File: src/rtl/cnn_feature_streamer.sv
// -----------------------------------------------------------------------------
// cnn_feature_streamer
//
// Small on-chip feature buffer that replays a window of stored words to the
// CNN datapath. Words are loaded through a plain write port. When playback
// starts, num_of_dat+1 words are read from base_addr onward, and that window
// is repeated num_of_pass+1 times. Addresses wrap modulo DEPTH. The output uses
// a valid/ready handshake. done pulses for one cycle after the consumer has
// accepted the final word.
//
// Optional feature (macro CNN_STREAMER_LAST_EN):
//   When the macro is defined, the port dat_out_last is added. It marks the
//   final word of every pass, which includes the final word of the transfer.
//
// Ports:
//   clk, rst_n         clock, asynchronous active-low reset
//   wr_en/wr_addr/wr_dat  load port (always active, read-before-write)
//   start              single-cycle playback request (accepted in IDLE only)
//   base_addr          first word address   (latched on accepted start)
//   num_of_dat         words per pass - 1   (latched on accepted start)
//   num_of_pass        passes - 1           (latched on accepted start)
//   dat_out/dat_out_vld/dat_out_rdy  output stream with handshake
//   busy               playback in progress (includes the done cycle)
//   done               one-cycle pulse after the last word is accepted
//   dat_out_last       (CNN_STREAMER_LAST_EN only) last word of a pass
// -----------------------------------------------------------------------------
module cnn_feature_streamer #(
    parameter int WIDTH      = 256,
    parameter int DEPTH      = 8,
    parameter int log2_DEPTH = 3,
    parameter int PASS_W     = 4
) (
    input  logic                  clk,
    input  logic                  rst_n,
    input  logic                  wr_en,
    input  logic [log2_DEPTH-1:0] wr_addr,
    input  logic [WIDTH-1:0]      wr_dat,
    input  logic                  start,
    input  logic [log2_DEPTH-1:0] base_addr,
    input  logic [log2_DEPTH-1:0] num_of_dat,
    input  logic [PASS_W-1:0]     num_of_pass,
    output logic [WIDTH-1:0]      dat_out,
    output logic                  dat_out_vld,
    input  logic                  dat_out_rdy,
    output logic                  busy,
    output logic                  done
`ifdef CNN_STREAMER_LAST_EN
    ,
    output logic                  dat_out_last
`endif
);

    typedef enum logic [1:0] {IDLE, RUN, LAST} state_t;

    state_t state_reg, state_next;

    logic [WIDTH-1:0]      mem [DEPTH];
    logic [log2_DEPTH-1:0] base_reg;
    logic [log2_DEPTH-1:0] num_dat_reg;
    logic [PASS_W-1:0]     num_pass_reg;
    logic [log2_DEPTH-1:0] word_cnt_reg;
    logic [PASS_W-1:0]     pass_cnt_reg;
    logic [WIDTH-1:0]      dat_out_reg;
    logic                  vld_reg;
    logic                  done_reg;
    logic                  last_reg;

    logic                  issue;
    logic                  xfer;
    logic                  accept_start;
    logic                  word_wrap;
    logic                  final_issue;
    logic [log2_DEPTH-1:0] rd_addr;

    // Because the sum has log2_DEPTH bits, the read address wraps modulo DEPTH.
    assign rd_addr      = base_reg + word_cnt_reg;
    assign word_wrap    = (word_cnt_reg == num_dat_reg);
    assign final_issue  = issue && word_wrap && (pass_cnt_reg == num_pass_reg);
    assign xfer         = vld_reg && dat_out_rdy;
    assign accept_start = (state_reg == IDLE) && start;

    // ---------------- FSM: state register ----------------
    always_ff @(posedge clk or negedge rst_n) begin
        if (!rst_n) begin
            state_reg <= IDLE;
        end else begin
            state_reg <= state_next;
        end
    end

    // ---------------- FSM: next-state logic ----------------
    always_comb begin
        state_next = state_reg;
        case (state_reg)
            IDLE:    if (start)       state_next = RUN;
            RUN:     if (final_issue) state_next = LAST;
            LAST:    if (xfer)        state_next = IDLE;
            default:                  state_next = IDLE;
        endcase
    end

    // ---------------- FSM: output logic ----------------
    // A new word can be issued when the output register is empty or is being
    // drained in this same cycle.
    always_comb begin
        issue = (state_reg == RUN) && (!vld_reg || dat_out_rdy);
        // busy also covers the done cycle, when the FSM has already returned to IDLE.
        busy  = (state_reg != IDLE) || done_reg;
    end

    // ---------------- Load port (no reset on storage) ----------------
    always_ff @(posedge clk) begin
        if (wr_en) begin
            mem[wr_addr] <= wr_dat;
        end
    end

    // ---------------- Playback parameters and counters ----------------
    always_ff @(posedge clk or negedge rst_n) begin
        if (!rst_n) begin
            base_reg     <= '0;
            num_dat_reg  <= '0;
            num_pass_reg <= '0;
            word_cnt_reg <= '0;
            pass_cnt_reg <= '0;
        end else if (accept_start) begin
            base_reg     <= base_addr;
            num_dat_reg  <= num_of_dat;
            num_pass_reg <= num_of_pass;
            word_cnt_reg <= '0;
            pass_cnt_reg <= '0;
        end else if (issue) begin
            if (word_wrap) begin
                word_cnt_reg <= '0;
                if (pass_cnt_reg != num_pass_reg) begin
                    pass_cnt_reg <= pass_cnt_reg + 1'b1;
                end
            end else begin
                word_cnt_reg <= word_cnt_reg + 1'b1;
            end
        end
    end

    // ---------------- Output register ----------------
    // This is a registered read. Because the memory write is non-blocking, a
    // read and a write to the same address in one cycle return the old word.
    always_ff @(posedge clk or negedge rst_n) begin
        if (!rst_n) begin
            dat_out_reg <= '0;
            vld_reg     <= 1'b0;
            last_reg    <= 1'b0;
        end else if (issue) begin
            dat_out_reg <= mem[rd_addr];
            vld_reg     <= 1'b1;
            last_reg    <= word_wrap;
        end else if (xfer) begin
            vld_reg     <= 1'b0;
        end
    end

    always_ff @(posedge clk or negedge rst_n) begin
        if (!rst_n) begin
            done_reg <= 1'b0;
        end else begin
            done_reg <= (state_reg == LAST) && xfer;
        end
    end

    assign dat_out     = dat_out_reg;
    assign dat_out_vld = vld_reg;
    assign done        = done_reg;

`ifdef CNN_STREAMER_LAST_EN
    assign dat_out_last = last_reg;
`else
    // In this build no port exposes the pass marker, so it has no consumer.
    logic unused_last;
    assign unused_last = last_reg;
`endif

endmodule

File: config.mk
export PLATFORM = asap7
export DESIGN_NAME = cnn_feature_streamer
export DESIGN_NICKNAME = d
export VERILOG_FILES = /design/src/rtl/cnn_feature_streamer.sv
export SDC_FILE = /design/constraint.sdc
export NUM_CORES = 2
export LEC_CHECK = 0
export ABC_AREA = 1
export BUFFER_PORTS_ARGS = -buffer_cell BUFx2_ASAP7_75t_R
export CAP_MARGIN = 20
export CORE_MARGIN = 1.2
export CORE_UTILIZATION = 45
export CORNER = BC
export CTS_CLUSTER_SIZE = 14
export DETAILED_ROUTE_END_ITERATION = 8
export HOLD_SLACK_MARGIN = 12.0
export PLACE_DENSITY = 0.66
export SLEW_MARGIN = 20
export SYNTH_ARGS = -nofsm -noshare
export SYNTH_HDL_FRONTEND = slang
export SYNTH_SLANG_ARGS = --single-unit
File: constraint.sdc
# times in ps, capacitances in fF
create_clock -name clk -period 410 [get_ports clk]
set_input_delay 20.5 -clock clk [delete_from_list [all_inputs] [get_ports clk]]
set_output_delay 20.5 -clock clk [all_outputs]
set_load 0.5 [all_outputs]
After elaboration in Yosys (flattened, before gate mapping)
Memories as Yosys holds them, arrays and structs flattened. A register that Yosys moved wholly into a read port is not among the register bits. Cells that the tools add are included. W data, S select, Z words.

Register bits: 21. Memory bits (writable): 2048. Output and inout port bits: 259. Memories kept: 1.

Memory list: mem (depth 8, bits a word 256, read ports 1, clocked after memory_dff 1, wr ports 1, line 57) `logic [WIDTH-1:0] mem [DEPTH];`.

Add/sub/neg operators: 3. Eq/ne operators: 8. Multiplexer cells: 15. Reductions and logical operators: 18.

Operators by type and width (count): $mux W4 (4); $reduce_bool A2 Y1 (5); $mux W3 (3); $logic_and A1 B1 Y1 (6); $mux W2 (3); $ne A2 B2 Y1 const B (3); $pmux W2 S3 (1); $reduce_and A3 Y1 (2); $add A4 B1 Y4 const B (1); $eq A4 B4 Y1 (1); $mux W1 (4); $ne A4 B4 Y1 (1); $add A3 B1 Y3 const B (1); $add A3 B3 Y3 (1); $eq A3 B3 Y1 (1); $eq A2 B1 Y1 const B (1); $eq A2 B2 Y1 const B (1); $logic_not A1 Y1 (2); $logic_not A2 Y1 (1); $logic_or A1 B1 Y1 (2).

Longest topological paths before layout
Depth in word-level cells: 7. Mapped depth: 12. Mapped depth without buffers: 8.

Worst setup path after synthesis
Ideal clock, no wire load.

Path kind: flip-flop to flip-flop. Start point: reg word_cnt_reg[1]. End point: reg dat_out_reg[242], in the netlist dat_out[242] (read register of mem). Setup time: 15.3 ps. Arrival time: 249.9 ps. Data required time: 394.7 ps. Setup slack: 144.8 ps. Cell stages (with the launch flop): 12. Path through: DFFASRHQNx1 -> INVx1 -> FAx1 -> BUFx2 -> INVx2 -> BUFx2 -> BUFx2 -> AOI21x1 -> NAND2x1 -> NAND2x1 -> OAI21x1 -> OAI21x1.

Cells in the longest elaborated chain, start to end: 1.

Ends and longest elaborated chain: from (decl) (line 61) `logic [log2_DEPTH-1:0] word_cnt_reg;`; from (signal assigned) (line 139) `word_cnt_reg <= word_cnt_reg + 1'b1;`; $add A3 B3 Y3 (line 76) `assign rd_addr = base_reg + word_cnt_reg;`; to (decl) (line 63) `logic [WIDTH-1:0] dat_out_reg;`.

Every way passes these cells. A chain may end at the register's enable or synchronous reset.

Worst setup path in the final report
Start point: reg word_cnt_reg[0]. End point: reg dat_out_reg[168], in the netlist dat_out[168] (read register of mem).

The elaborated chain is that of the path after synthesis.

==> metrics.txt <==
area of the multi-input gates=774 µm²; Clk Latency, worst-skew pair=104 ps; synthesis-stage register bit count=around 2.3k; Final Cell Area=1930 µm²; Yosys cell types=31; # Post-CTS Setup Buffers=0; Sink Count=2325; ys flop type=DFFHQNx1; max_cap viols=0; Slew Viols, Final=0; FFs w/ async S/R, synth=0.119; via count=120k; outcome=finished with violations; clk_skew=11.0 ps; post-layout util=0.551; CTS Buffer Depth=4; max reg flops=2048; R2R Path Start=word_cnt_reg[0]; peak supply drop=~12000 µV; hpwl dp=24100 µm; worst hold start=num_of_dat[2]; area leader, netlist=DFFHQNx1; vias in the first global route=111k; CP Cell Sequence=NOR2x1, FAx1, BUFx6f, BUFx6f, BUFx6f, OA21x2, NAND2x1, AOI21x1, AOI21x1; CTS buffer count=about 190; Area contributors post-synth=DFFHQNx1 (38%), NOR2x1 (11%), AO21x1 (9.9%), NAND2x1 (7.5%), DFFASRHQNx1 (6.6%); clock transition at the registers of the reported paths=12 ps; top cell type's share of synthesized area=0.377; first-pass GRT wire length=60800 µm; M4 usage=0.0216; syn_area_per_cell=0.130 µm²; period utilization=1.01; Critical Path AT=497 ps; proportion of layout cells with a drive suffix above 1=0.332; die width=61.8 µm; area of the core=3510 µm²; depth of the worst register-to-register path=9; Slew @ Worst Pin=238 ps; Wirelength per Cell=2.47 µm; I/O pin cnt=533; M3 Use GR=0.259; Max Fclk=about 2.4 GHz; height of the die=about 62 µm; Post-CTS Hold Buffers=~2.7k; CP bufs+invs=3; Post-Place Worst Slack=33.9 ps; gr ovfl total=0; sequential area share after synthesis=0.443; 1st-iter DRT viols=2097; Rows=219; critical path class=reg2reg; synthesized area=1590 µm²; Min-Delay Endpoint=num_dat_reg[2]; CTS tree=built; Hold Crit Class=in2reg; Placed Area=1630 µm²; P_leak=1.12 µW; largest net degree at the start of global routing=94; cell family with most CP delay=buffers and inverters; Starting Density=0.452; CP required=between 400 and 500 ps; H-tree depth=4; DR vias/cell=between 7 and 8; Routed Antenna Nets=0; most crowded layer after global routing=M2; count of input and output buffers=532; fillers=approximately 17k; WL final=40100 µm; Final Critical Period=416 ps; GRT Resource Usage Total=0.122; Yosys warning count=1; Worst R2R End=dat_out[168]; Worst path slowest cell=FAx1; Hold Crit Depth=10; Worst Setup Slack, final=-5.86 ps; PwrDens=approximately 22000 nW/µm²; First-pass DRT Iterations=5; PostCTS Resize Cnt=0; DIE AREA=3810 µm²; Antenna Diode Count=0; DRC Markers=0; failing checks=setup timing; Final GP Congestion=0.561; final setup vio count=8; r2r setup slk=-6 ps; final hold vios=0; max incr delay on CP=slightly above 80 ps; GRT M2 Usage=0.294; Rel. slew slack=0.256; Mapped Cells=roughly 12k; crit path launch type=flip-flop; crit path max fanout=46; register area=702 µm²; unrepaired setup endpoints after global routing=false; endpoint type of the worst setup path=flip-flop; Layout Nets=15.8k; synthesis-to-layout area growth=21.8%; most frequent CP cell=BUFx6f; clock root cell=BUFx16f
==> kinds of logic (layout without fill, tap and decap cells) <==
family                     count (synthesis)  in the layout  synth area share
DFF                                     2325           2325             0.443
and+or+nand+nor                         3996           3996             0.221
adders and majority gates                  1              1          0.000129
other                                      1            277         0.0000276
xor gates and xnor gates                  15             15           0.00154
buffers and inverters                   1799           4936            0.0694
AOI/OAI and AO/OA                       4074           4074             0.265
==> per-stage QoR <==
step	setup TNS, ps	instances	total power [µW]	hold WS [ps]
after global routing	0	16300	43500	17.4
after detailed placement	0	13200	31400	31.7
after floorplan	0	12500	28400	3.60
after global placement	0	13200	31200	33.8
final	-36.5	16300	42200	27.1
after CTS	0	16200	42000	-65.8
==> area by class of cell <==
cell class                      count  share of cell area
Multi-Input combinational cell   8086               0.401
Sequential cell                  2325               0.364
Tap cell                          659             0.00995
Timing Repair Buffer             3722               0.150
Tie cell                          277             0.00627
Inverter                          887              0.0202
Clock buffer                      314              0.0463
Clock inverter                     13             0.00279
==> layout by cell type (no fill, tap or decap), types with 168 or more instances in the layout <==
| cell type | n |
|---|---|
| OA21x2 | 662 |
| NAND2x1 | 1348 |
| TIEHIx1 | 277 |
| BUFx2 | 3420 |
| BUFx24 | 177 |
| BUFx3 | 253 |
| BUFx6f | 168 |
| OR2x2 | 301 |
| DFFASRHQNx1 | 277 |
| OAI21x1 | 640 |
| INVx1 | 884 |
| AND3x1 | 183 |
| DFFHQNx1 | 2048 |
| NOR2x1 | 2009 |
| AOI21x1 | 832 |
| AO21x1 | 1803 |
==> where the power goes <==
part / leakage, µW / total (µW) / switching, µW / internal [µW]
combinational: 0.683 / 19100 / 10600 / 8430
clock: 0.0923 / 9910 / 3500 / 6410
sequential: 0.346 / 13200 / 1300 / 11900
==> synth_stat cells, types with 2 or more instances <==
master	instances
DFFHQNx1	2048
NOR2x1	2015
AO21x1	1803
NAND2x1	1351
INVx1	885
AOI21x1	832
BUFx2	720
OA21x2	662
OAI21x1	640
OR2x2	301
DFFASRHQNx1	277
AND3x1	183
AND2x2	142
BUFx3	139
AOI211x1	136
BUFx6f	16
BUFx4f	14
BUFx5	12
BUFx4	11
XOR2x2	10
XNOR2x2	3
INVx2	2
==> worst max path at each step <==
stage | start | endpoint | cells past startpoint
2_1_floorplan | word_cnt_reg[1] | dat_out[242] | 11
3_3_place_gp | word_cnt_reg[0] | dat_out[151] | 9
6_report | word_cnt_reg[0] | dat_out[168] | 9
5_1_grt | word_cnt_reg[0] | dat_out[151] | 9
4_1_cts | word_cnt_reg[0] | dat_out[161] | 9
3_5_place_dp | word_cnt_reg[0] | dat_out[35] | 9
==> tightest hold or removal path, delay by kind of cell <==
family                 cells  cell delay (ps)
buffers and inverters      9              108
AO/OA/AOI/OAI              1               13
==> metal layers <==
layer	vias up	wire [µm]
M4	746	4150
M5	0	931
M1	45600	-
M6	0	0
M7	-	0
M3	6911	19900
M2	66500	15100
No activity file was read; power rests on OpenSTA's default activity.
